==> src/rtl/cam_tx_pkg.sv <==
// Shared encodings for the synthetic camera frame source: timing states,
// pattern-select codes and the RGB565 colour-bar palette.
package cam_tx_pkg;

    typedef enum logic [2:0] {
        ST_IDLE,
        ST_VSYNC,
        ST_VBP,
        ST_ACTIVE,
        ST_VFP
    } tx_state_e;

    typedef enum logic [1:0] {
        PAT_BARS    = 2'd0,
        PAT_RAMP    = 2'd1,
        PAT_SOLID   = 2'd2,
        PAT_CHECKER = 2'd3
    } pat_e;

    localparam logic [15:0] BAR_WHITE   = 16'hFFFF;
    localparam logic [15:0] BAR_YELLOW  = 16'hFFE0;
    localparam logic [15:0] BAR_CYAN    = 16'h07FF;
    localparam logic [15:0] BAR_GREEN   = 16'h07E0;
    localparam logic [15:0] BAR_MAGENTA = 16'hF81F;
    localparam logic [15:0] BAR_RED     = 16'hF800;
    localparam logic [15:0] BAR_BLUE    = 16'h001F;
    localparam logic [15:0] BAR_BLACK   = 16'h0000;

    // Bar colours run left to right in index order.
    function automatic logic [15:0] bar_colour(input logic [2:0] idx);
        logic [15:0] colour;
        colour = BAR_BLACK;
        case (idx)
            3'd0: colour = BAR_WHITE;
            3'd1: colour = BAR_YELLOW;
            3'd2: colour = BAR_CYAN;
            3'd3: colour = BAR_GREEN;
            3'd4: colour = BAR_MAGENTA;
            3'd5: colour = BAR_RED;
            3'd6: colour = BAR_BLUE;
            3'd7: colour = BAR_BLACK;
        endcase
        return colour;
    endfunction

endpackage

==> src/rtl/cam_tx_pixgen.sv <==
// Combinational pixel generator: maps (x, y, bar index, pattern) to one RGB565 value.
module cam_tx_pixgen
    import cam_tx_pkg::*;
(
    input  logic [7:0]  x,
    input  logic [7:0]  y,
    input  logic [2:0]  bar_idx,
    input  pat_e        pat,
    input  logic [15:0] solid,
    input  logic        frame_odd,
    output logic [15:0] pixel
);

    always_comb begin
        pixel = 16'h0000;
        case (pat)
            PAT_BARS:    pixel = bar_colour(bar_idx);
            PAT_RAMP:    pixel = {y, x};
            PAT_SOLID:   pixel = solid;
            PAT_CHECKER: pixel = (x[3] ^ y[3] ^ frame_odd) ? 16'hFFFF : 16'h0000;
        endcase
    end

endmodule

==> src/rtl/cam_frame_tx.sv <==
// Synthetic CMOS sensor: emits vsyn/href/RGB565 byte stream with deterministic test
// patterns, entirely in the pixel-clock domain. All outputs registered.
module cam_frame_tx
    import cam_tx_pkg::*;
#(
    parameter int H_ACTIVE    = 640,
    parameter int H_BLANK     = 144,
    parameter int V_ACTIVE    = 480,
    parameter int VSYNC_LINES = 3,
    parameter int V_BP        = 17,
    parameter int V_FP        = 10
) (
    input  logic        cmos_pclk,
    input  logic        rst_133,
    input  logic        en_i,
    input  logic [1:0]  pat_sel_i,
    input  logic [15:0] solid_i,
    output logic        cmos_vsyn_o,
    output logic        cmos_href_o,
    output logic [7:0]  cmos_data_o,
    output logic        busy_o,
    output logic        frame_done_o,
    output logic [15:0] frame_cnt_o
);

    localparam int LINE_PCLK   = 2 * H_ACTIVE + H_BLANK;
    localparam int FRAME_LINES = VSYNC_LINES + V_BP + V_ACTIVE + V_FP;
    localparam int HW          = $clog2(LINE_PCLK);
    localparam int LW          = $clog2(FRAME_LINES);
    localparam int BAR_W       = H_ACTIVE / 8;

    tx_state_e     state, state_next;
    logic [HW-1:0] h_cnt;
    logic [LW-1:0] l_cnt, last_line;
    logic          line_end, state_end, frame_start, active_px;
    logic [15:0]   bar_cnt;
    logic [2:0]    bar_idx;
    pat_e          pat_q;
    logic [15:0]   solid_q, frame_cnt, pixel;
    logic          vsyn_d, href_d, busy_d, done_d;
    logic [7:0]    data_d;

    always_comb begin
        last_line = '0;
        case (state)
            ST_VSYNC:  last_line = LW'(VSYNC_LINES - 1);
            ST_VBP:    last_line = LW'(V_BP - 1);
            ST_ACTIVE: last_line = LW'(V_ACTIVE - 1);
            ST_VFP:    last_line = LW'(V_FP - 1);
            default:   last_line = '0;
        endcase
    end

    assign line_end    = (h_cnt == HW'(LINE_PCLK - 1));
    assign state_end   = line_end && (l_cnt == last_line);
    assign frame_start = (state_next == ST_VSYNC) && (state != ST_VSYNC);
    assign active_px   = (state == ST_ACTIVE) && (h_cnt < HW'(2 * H_ACTIVE));

    // NOTE: sequential state uses non-blocking assignments so every flop sees pre-edge values.
    always_ff @(posedge cmos_pclk or negedge rst_133) begin
        if (!rst_133) state <= ST_IDLE;
        else          state <= state_next;
    end

    // NOTE: next-state defaults to the current state first, so no path leaves it unassigned (no latch).
    always_comb begin
        state_next = state;
        unique case (state)
            ST_IDLE:   if (en_i)      state_next = ST_VSYNC;
            ST_VSYNC:  if (state_end) state_next = ST_VBP;
            ST_VBP:    if (state_end) state_next = ST_ACTIVE;
            ST_ACTIVE: if (state_end) state_next = ST_VFP;
            ST_VFP:    if (state_end) state_next = en_i ? ST_VSYNC : ST_IDLE;
            default:                  state_next = ST_IDLE;
        endcase
    end

    // l_cnt counts lines within the current state and restarts on each state change.
    always_ff @(posedge cmos_pclk or negedge rst_133) begin
        if (!rst_133) begin
            h_cnt <= '0;
            l_cnt <= '0;
        end else if (state == ST_IDLE) begin
            h_cnt <= '0;
            l_cnt <= '0;
        end else if (line_end) begin
            h_cnt <= '0;
            l_cnt <= state_end ? '0 : l_cnt + LW'(1);
        end else begin
            h_cnt <= h_cnt + HW'(1);
        end
    end

    // Bar index steps every BAR_W pixels, counted on the low-byte cycle of each pixel.
    always_ff @(posedge cmos_pclk or negedge rst_133) begin
        if (!rst_133) begin
            bar_cnt <= '0;
            bar_idx <= '0;
        end else if (!active_px) begin
            bar_cnt <= '0;
            bar_idx <= '0;
        end else if (h_cnt[0]) begin
            if (bar_cnt == 16'(BAR_W - 1)) begin
                bar_cnt <= '0;
                bar_idx <= bar_idx + 3'd1;
            end else begin
                bar_cnt <= bar_cnt + 16'd1;
            end
        end
    end

    always_ff @(posedge cmos_pclk or negedge rst_133) begin
        if (!rst_133) begin
            pat_q     <= PAT_BARS;
            solid_q   <= '0;
            frame_cnt <= '0;
        end else begin
            if (frame_start) begin
                pat_q   <= pat_e'(pat_sel_i);
                solid_q <= solid_i;
            end
            if (done_d) frame_cnt <= frame_cnt + 16'd1;
        end
    end

    cam_tx_pixgen u_pixgen (
        .x         (8'(h_cnt >> 1)),
        .y         (8'(l_cnt)),
        .bar_idx   (bar_idx),
        .pat       (pat_q),
        .solid     (solid_q),
        .frame_odd (frame_cnt[0]),
        .pixel     (pixel)
    );

    always_comb begin
        vsyn_d = (state == ST_VSYNC);
        href_d = active_px;
        busy_d = (state != ST_IDLE);
        done_d = (state == ST_VFP) && state_end;
        data_d = 8'h00;
        if (active_px) data_d = h_cnt[0] ? pixel[7:0] : pixel[15:8];
    end

    // frame_cnt_o trails the internal count by one edge, after the frame_done_o pulse.
    always_ff @(posedge cmos_pclk or negedge rst_133) begin
        if (!rst_133) begin
            cmos_vsyn_o  <= 1'b0;
            cmos_href_o  <= 1'b0;
            cmos_data_o  <= 8'h00;
            busy_o       <= 1'b0;
            frame_done_o <= 1'b0;
            frame_cnt_o  <= 16'h0000;
        end else begin
            cmos_vsyn_o  <= vsyn_d;
            cmos_href_o  <= href_d;
            cmos_data_o  <= data_d;
            busy_o       <= busy_d;
            frame_done_o <= done_d;
            frame_cnt_o  <= frame_cnt;
        end
    end

endmodule
==> config.mk <==
export PLATFORM = ihp-sg13g2
export DESIGN_NAME = cam_frame_tx
export DESIGN_NICKNAME = d
export VERILOG_FILES = /design/src/rtl/cam_tx_pkg.sv /design/src/rtl/cam_tx_pixgen.sv /design/src/rtl/cam_frame_tx.sv
export SDC_FILE = /design/constraint.sdc
export NUM_CORES = 1
export LEC_CHECK = 0
export BUFFER_PORTS_ARGS = -buffer_cell sg13g2_buf_2
export CORE_UTILIZATION = 63
export CTS_CLUSTER_SIZE = 7
export DETAILED_ROUTE_END_ITERATION = 8
export PLACE_DENSITY = 0.87
export SETUP_SLACK_MARGIN = 0.4
export SYNTH_ARGS = -nofsm -noshare
export SYNTH_HDL_FRONTEND = slang
export SYNTH_SLANG_ARGS = --single-unit
==> constraint.sdc <==
create_clock -name cmos_pclk -period 5 [get_ports cmos_pclk]
set_clock_uncertainty 0.15 [all_clocks]
set_input_delay 1 -clock cmos_pclk [delete_from_list [all_inputs] [get_ports cmos_pclk]]
set_output_delay 1 -clock cmos_pclk [all_outputs]
set_load 0.02 [all_outputs]
==> results of run 1 <==
## logic make-up after synthesis
family / count (synthesis)
muxes: 20
and+or+nand+nor: 194
xor gates and xnor gates: 56
DFF: 104
buffers and inverters: 50
AOI/OAI and AO/OA: 58
## state kept, by name (all words and copies together), names as in the netlist, 2 cells and up
signal       flops
l_cnt            9
bar_idx          3
cmos_data_o      8
frame_cnt       16
bar_cnt         16
pat_q            2
state            3
solid_q         16
frame_cnt_o     16
h_cnt           11
## power breakdown
group          switching (mW)  total [mW]  internal (mW)
registers                   0        1.12           1.12
logic                  0.0122      0.0180        0.00576
clock network           0.195       0.441          0.246
## layout by cell type, fill, tap and decap left out, drive strengths merged
cell type and n:
or4 2, a21o 2, nor2b 4, buf 106, o21ai 24, or2 5, nor4 15, xor2 34
nand2 45, and4 4, nand2b 3, nand4 17, and2 6, and3 4, xnor2 22, nand3 15
inv 22, mux2 20, a22oi 1, a221oi 1, nand3b 2, or3 3, nor2 48, nor3 21
a21oi 30, dfrbpq 104
## metal layers
layer   vias up  routed length [um]
Metal5        -                   0
Metal4        0                 460
Metal3       89                5930
Metal2     1670                7470
Metal1     1874                   -
## worst register-to-register path: cells and delay by family, from the launching register on
kind / cells / stage delay [ns]
buf+inv: 3 / 0.65
flops: 1 / 0.21
mux: 2 / 0.40
simple gates: 3 / 0.47
compound gates: 1 / 0.32
## worst paths after layout
path	from	endpoint	slack, ns	cells past startpoint
worst max-delay path	state[2]	solid_q[10]	2.70	9
worst min-delay path	frame_cnt[14]	frame_cnt_o[14]	0.06	0
worst max register to register	state[2]	solid_q[10]	2.70	9
worst min register to register	frame_cnt[14]	frame_cnt_o[14]	0.06	0
max in group asynchronous	rst_133	frame_cnt_o[3]	3.01	5
min in group asynchronous	rst_133	l_cnt[8]	0.71	1
## synth_stat cells
| cell type | count |
|---|---|
| dfrbpq_1 | 104 |
| nor2_1 | 47 |
| nand2_1 | 44 |
| xor2_1 | 34 |
| a21oi_1 | 30 |
| buf_1 | 24 |
| o21ai_1 | 24 |
| xnor2_1 | 22 |
| mux2_1 | 20 |
| nor3_1 | 20 |
| nand4_1 | 17 |
| nand3_1 | 15 |
| inv_1 | 13 |
| nor4_1 | 13 |
| and2_1 | 6 |
| buf_8 | 6 |
| or2_1 | 5 |
| and3_1 | 4 |
| buf_4 | 4 |
| nor2b_1 | 4 |
| and4_1 | 3 |
| nand2b_1 | 3 |
| or3_1 | 3 |
| a21o_1 | 2 |
| buf_2 | 2 |
| nand3b_1 | 2 |
| nor4_2 | 2 |
| or4_1 | 2 |
| a221oi_1 | 1 |
| a22oi_1 | 1 |
| and4_2 | 1 |
| inv_2 | 1 |
| nand2_2 | 1 |
| nor2_2 | 1 |
| nor3_2 | 1 |
## area by class of cell
class,count,area [um2],area share (%)
flip-flops and latches,104,5090,51.9
multi-input cells,328,3470,35.4
repair buffers,89,733,7.47
clock buffers,17,392,3.99
inverters,14,78.0,0.795
clock inverters,8,43.5,0.444
==> results.toml, run 1 <==
[outcome]
status = "finished with violations"
violations = "fanout limit"

[clock_tree]
root_buffer = "buf_4"
cts_tree = "done"
insertion_delay_ns = 0.34
cts_hold_buf = 0
cts_buffers = 17
cts_sinks = 104
clkTransAtPathRegs_ns = 0.04
cts_setup_buffers = 0
htreeDepth = 4
cts_buffer_depth = 2
postCtsResizedCells = 0

[cells_and_area]
syn2layout_area_growth_pct = 8.60
fillers = 602
antenna_cells = 0
stdcell_count = 560
postLayoutCoreUtil_pct = 70.3
final_net_count = 575
drive_gt1_share_pct = 12.9
final_area_mm2 = 0.00981

[critical_path]
arrival_ns = 2.37
crit_path_cell_trace = "buf_1 -> nand3b_1 -> mux2_1 -> nor4_2 -> nand4_1 -> o21ai_1 -> buf_1 -> buf_1 -> mux2_1"
cp_data_required_time_ns = 5.07
path_buf_inv = 3
slowest_stage = "o21ai_1"
cp-start-kind = "register"
crit_family = "buffers and inverters"
cpMostUsedCell = "buf_1"
endpoint_kind = "register"
critPathKind = "register to register"
crit_fanout = 8
cpPeakStageDelay_ns = 0.32

[placement]
pre_cts_ws_ns = 2.51
port_buffers = 48
dp_cells = 535
dp_hpwl_um = 10600
placed_area_mm2 = 0.00938
finalWeightedCongestion = 0.483

[synth]
ys.warnings.count = 1
syn_area_mm2 = 0.00903
synthSimpleGateAreaFrac_pct = 19.4
ys_top_cells_by_area = "dfrbpq_1, xor2_1, mux2_1, nor2_1, nand2_1"
synthXorXnorAreaFrac_pct = 9.00
synth.avg_cell_area_um2 = 18.7
ys_seq_area_share_pct = 56.4
synth-seq-cells = 104
synth_comb_area_leader = "simple AND/OR/NAND/NOR gates"
syn_nets = 503
synth-compound-area-share_pct = 5.98
synth_top_area_share_pct = 56.4
synth_cells = 482
synth.area.mux_share_pct = 4.02
synth_area_leader_cell = "dfrbpq_1"
synthDistinctLibCells = 35

[sta]
whs_ns = 0.0579
rsz0062_at_grt = "no"
tightestPinTransition_ns = 0.439
fin_crit_sh_pct = 46.1
fmax_mhz = 434
drv_fanout = 1
setup_viol_count_final = 0
hold_violations = 0
finalCriticalPeriod_ns = 2.30
slew_violations = 0
setup_slack_ns = 2.70
timing.slew.headroom_pct = 82.5
setup_tns_ns = 0

[routing]
wl_um = 13900
postRouteAntennaNets = 0
wl_per_cell_um = 24.7
avgViaCountPerCell = 6.49
drc = 0
first_pass_iters = 4
via_count = 3633
drt_iter0_drc = 379

[power_and_ir_drop]
p_leak_nw = 314
ir_drop_mv = 2.58
finalPower_mw = 1.58
p_per_area_mw_per_mm2 = 161

[global_routing]
grtUsagemetal4_pct = 0.115
grt_max_degree = 17
grt_first_pass_wirelength_um = 22900
grt_pass1_vias = 3658
use_metal3_pct = 12.1
track_usage_pct = 8.22
grt_overflow = 0
grt.metal2_usage_pct = 21.8
busiest_layer = "Metal2"
antenna_found_initial = 0

[hold_path]
min_path_type = "register to register"

[job]
drv_cap = 0

[floorplanning]
die_h_um = 155
core_area_mm2 = 0.0139
start_util_pct = 64.8
fp-row-count = 31
die_w_um = 155
dieArea_mm2 = 0.0239
n_tap_cell = 0
pin_count = 49
No activity file was read; power rests on OpenSTA's default activity.
==> run 2, diff against run 1 <==
Settings changed: CORE_UTILIZATION 63 to 53, PLACE_DENSITY 0.87 to 0.78.
Clock period 5 ns to 1.9 ns, I/O delays scaled along.
==> results.toml, run 2 (synthesized netlist as in run 1, its figures left out) <==
[clock_tree]
htreeDepth = 4
clkTransAtPathRegs_ns = 0.04
insertion_delay_ns = 0.34
root_buffer = "buf_4"
cts_tree = "done"
cts_buffers = 17
cts_sinks = 104
cts_buffer_depth = 2

[power_and_ir_drop]
power.switching_mw = 0.559
finalPower_mw = 4.16
p_per_area_mw_per_mm2 = 377
clockPowerShare_pct = 28.2
p_int_mw = 3.60
p_leak_nw = 430
comb_power_share_pct = 1.2
power_frac_seq_pct = 70.6
switching_share_pct = 13.4
ir_drop_mv = 6.90

[cells_and_area]
syn2layout_area_growth_pct = 22.2
drive_gt1_share_pct = 24.3
postLayoutCoreUtil_pct = 66.0
final_cell_mix = "buf_1, dfrbpq_1, buf_2"
fillers = 755
final_net_count = 666
final_common_cell = "buf_1"
antenna_cells = 0

[outcome]
violations = "fanout limit"
status = "finished with violations"

[placement]
finalWeightedCongestion = 0.478
pre_cts_ws_ns = 0.0458
port_buffers = 48
dp_hpwl_um = 10500

[sta]
slew_violations = 0
setup_tns_ns = 0
setup_slack_ns = 0.202
setup_viol_count_final = 0
tightestPinTransition_ns = 0.296
timing.slew.headroom_pct = 88.2
fmax_mhz = 589
fin_crit_sh_pct = 89.4
drv_fanout = 1
hold_violations = 0
rsz0062_at_grt = "yes"
finalCriticalPeriod_ns = 1.70

[routing]
postRouteAntennaNets = 0
via_count = 4032
avgViaCountPerCell = 6.19
drc = 0
wl_um = 15900
first_pass_iters = 6
wl_per_cell_um = 24.5
drt_iter0_drc = 279

[critical_path]
worstReg2RegStart = "h_cnt[0]"
endpoint_kind = "register"
critPathKind = "register to register"
cp-start-kind = "register"
cpMostUsedCell = "buf_1"
arrival_ns = 1.77
r2r_setup_slack_ns = 0.20
slowest_stage = "dfrbpq_1"
rr_worst_depth = 13
crit_fanout = 2
cp_data_required_time_ns = 1.97
crit_path_cell_trace = "and4_2 -> nand3_1 -> buf_1 -> buf_1 -> buf_1 -> buf_1 -> buf_2 -> buf_1 -> buf_1 -> or3_1 -> nor3_2 -> xnor2_1 -> nor2_1"
rr_endpoint = "l_cnt[2]"
cpPeakStageDelay_ns = 0.19

[global_routing]
grt_overflow = 0
grt_max_degree = 17
grt_pass1_vias = 3859
grtUsagemetal4_pct = 0.118
busiest_layer = "Metal2"
antenna_found_initial = 0
track_usage_pct = 7.78
grt.metal2_usage_pct = 20.8
use_metal3_pct = 11.3
grt_first_pass_wirelength_um = 24500

[job]
drv_cap = 0

[floorplanning]
pin_count = 49
start_util_pct = 54.0
core_area_mm2 = 0.0167
die_h_um = 166
n_tap_cell = 0
dieArea_mm2 = 0.0274
fp-row-count = 34
die_w_um = 166

[hold_path]
min_path_type = "register to register"
holdPathStages = 0
min_to = "frame_cnt_o[14]"
hp-start = "frame_cnt[14]"
[run 2: how the worst max path moves through the flow]
stage | startpoint | to | slack (ns) | depth (start not counted)
finish | h_cnt[0] | l_cnt[2] | 0.20 | 13
global route | state[1] | solid_q[4] | 0.08 | 8
CTS | h_cnt[0] | solid_q[14] | 0.26 | 8
detailed placement | state[1] | solid_q[10] | 0.05 | 8
global placement | state[1] | pat_q[1] | 0.12 | 8
floorplan | h_cnt[0] | pat_q[0] | 0.32 | 10
[run 2: timing repair]
| item | 4_1_cts | 5_1_grt |
|---|---|---|
| setup buffers | 50 | 31 |
| pin swaps | 30 | 52 |
| hold buffers | 0 | 0 |
| setup endpoints to repair | 55 | 60 |
| gates resized for setup | 49 | 36 |
[run 2: final cells by class]
type	count	area, um2	share of cell area, %
Inverter	14	78.0	0.707
Timing Repair Buffer	180	1680	15.2
Clock buffer	17	392	3.55
Multi-Input combinational cell	328	3720	33.7
Clock inverter	8	43.5	0.395
Sequential cell	104	5120	46.4
[run 2: layer usage]
layer	wire length (um)	vias to the layer above
Metal5	40	-
Metal4	915	4
Metal3	6370	167
Metal2	8600	1810
Metal1	-	2051
[run 2: critical path: cells and delay by family (launching register included)]
kind	cells	cell delay (ns)
buffers and inverters	7	0.49
DFF	1	0.19
xor gates and xnor gates	1	0.11
and+or+nand+nor	5	0.62
[run 2: metrics by stage]
step | hold WS, ns | cell area [um2] | instances
final | 0.0556 | 11000 | 651
after global routing | 0.0498 | 11000 | 651
after CTS | 0.0553 | 10600 | 620
after detailed placement | 0.0448 | 9540 | 545
after global placement | 0.0467 | 9540 | 545
after floorplan | 0.0430 | 9130 | 482
[run 2: power groups by stage]
stage / clock, mW / sequential, mW / combinational, mW
final: 1.18 / 2.94 / 0.0488
after global routing: 1.28 / 2.94 / 0.0546
after CTS: 1.19 / 2.94 / 0.0497
after detailed placement: 0 / 2.97 / 0.0495
after global placement: 0 / 2.97 / 0.0477
after floorplan: 0 / 2.97 / 0.0000502
==> run 3, diff against run 2 <==
Settings changed: CORE_MARGIN from default to 35.
==> results.toml, run 3 (synthesized netlist as in run 1, its figures left out) <==
[outcome]
status = "finished with violations"
violations = "fanout limit"

[placement]
port_buffers = 48
dp_hpwl_um = 11900
finalWeightedCongestion = 0.510

[global_routing]
antenna_found_initial = 0
track_usage_pct = 5.55
grt_pass1_vias = 3861
grt_first_pass_wirelength_um = 25600
grt_overflow = 0
grt_max_degree = 17

[clock_tree]
htreeDepth = 4
cts_tree = "done"
root_buffer = "buf_4"
cts_buffer_depth = 2
cts_sinks = 104
cts_buffers = 17
clkTransAtPathRegs_ns = 0.04
insertion_delay_ns = 0.34

[routing]
via_count = 4052
wl_um = 17400
postRouteAntennaNets = 0
wl_per_cell_um = 26.8
drc = 0
avgViaCountPerCell = 6.24
drt_iter0_drc = 241
first_pass_iters = 4

[power_and_ir_drop]
finalPower_mw = 4.16
p_per_area_mw_per_mm2 = 371
ir_drop_mv = 15.0
p_leak_nw = 403

[floorplanning]
core_area_mm2 = 0.0162
fp-row-count = 33
pin_count = 49
n_tap_cell = 0
die_w_um = 201
start_util_pct = 55.7
die_h_um = 201
dieArea_mm2 = 0.0402

[sta]
setup_tns_ns = 0
whs_ns = 0.0533
hold_violations = 0
timing.slew.headroom_pct = 89.4
rsz0062_at_grt = "yes"
tightestPinTransition_ns = 0.265
setup_viol_count_final = 0
finalCriticalPeriod_ns = 1.71
fin_crit_sh_pct = 90.2
fmax_mhz = 584
drv_fanout = 1
slew_violations = 0

[critical_path]
cpPeakStageDelay_ns = 0.19
critPathKind = "register to register"
crit_path_cell_trace = "and4_1 -> nand3_1 -> buf_1 -> nor4_2 -> nand4_1 -> o21ai_1 -> buf_8 -> buf_8 -> mux2_1"
arrival_ns = 1.78
crit_fanout = 6
cpMostUsedCell = "buf_8"
cp_data_required_time_ns = 1.97
slowest_stage = "dfrbpq_2"
endpoint_kind = "register"
cp-start-kind = "register"

[cells_and_area]
final_cell_mix = "dfrbpq_1, buf_1, buf_2"
final_net_count = 664
drive_gt1_share_pct = 26.3
syn2layout_area_growth_pct = 24.1
final_common_cell = "dfrbpq_1"
antenna_cells = 0

[hold_path]
min_path_type = "register to register"

[job]
drv_cap = 0
==> run 3: cell types whose count changed in the layout (fill, tap and decap cells not counted), sizes merged <==
cell | previous run | this run
buf | 197 | 195
==> run 3: what timing repair did <==
item | 4_1_cts | 5_1_grt
resized for setup | 50 | 62
hold buffers | 0 | 0
gates cloned | 0 | 0
pin swaps | 20 | 38
setup buffers | 47 | 25
endpoints found under the setup margin | 51 | 75
==> run 3: where the power goes <==
part / switching (mW) / internal [mW]
registers: 0 / 2.94
logic: 0.0330 / 0.0163
clock network: 0.518 / 0.648
total: 0.551 / 3.60
==> run 3: layout make-up <==
cell class	instances	area (um2)
clock buffers	17	392
clock inverters	8	43.5
fillers	682	5020
inverters	14	78.0
multi-input cells	328	3710
flip-flops and latches	104	5120
repair buffers	178	1870
==> run 3: path summary, 6_finish.rpt <==
path	end	start	cells past startpoint	slack [ns]
worst max register to register	solid_q[9]	h_cnt[3]	9	0.19
worst min-delay path	frame_cnt_o[14]	frame_cnt[14]	0	0.05
worst min register to register	frame_cnt_o[14]	frame_cnt[14]	0	0.05
min in group asynchronous	busy_o	rst_133	1	0.13
worst max-delay path	solid_q[9]	h_cnt[3]	9	0.19
max in group asynchronous	solid_q[10]	rst_133	3	0.95
==> run 3: critical path: cells and delay by family (launching register included) <==
kind	cells	cell delay [ns]
muxes	1	0.16
and+or+nand+nor	4	0.58
DFF	1	0.19
buffers and inverters	3	0.33
AOI/OAI and AO/OA	1	0.19
==> run 3: per-layer routing <==
| metal | wire (um) | up-vias | GRT usage, % |
|---|---|---|---|
| Metal5 | 31 | - | 0 |
| Metal3 | 7190 | 174 | 8.44 |
| Metal1 | - | 2047 | - |
| Metal4 | 1180 | 2 | 0.154 |
| Metal2 | 9000 | 1829 | 14.2 |
==> run 3: through the flow <==
stage                     cells  setup slack, ns  instance area [um2]  util (%)
after floorplan             482            0.319                 9130         -
after global placement      552            0.106                 9580      59.1
after detailed placement    552           0.0244                 9580      59.1
after CTS                   624            0.281                10600      65.4
after global routing        649            0.108                11200      69.1
final                       649            0.186                11200      69.1
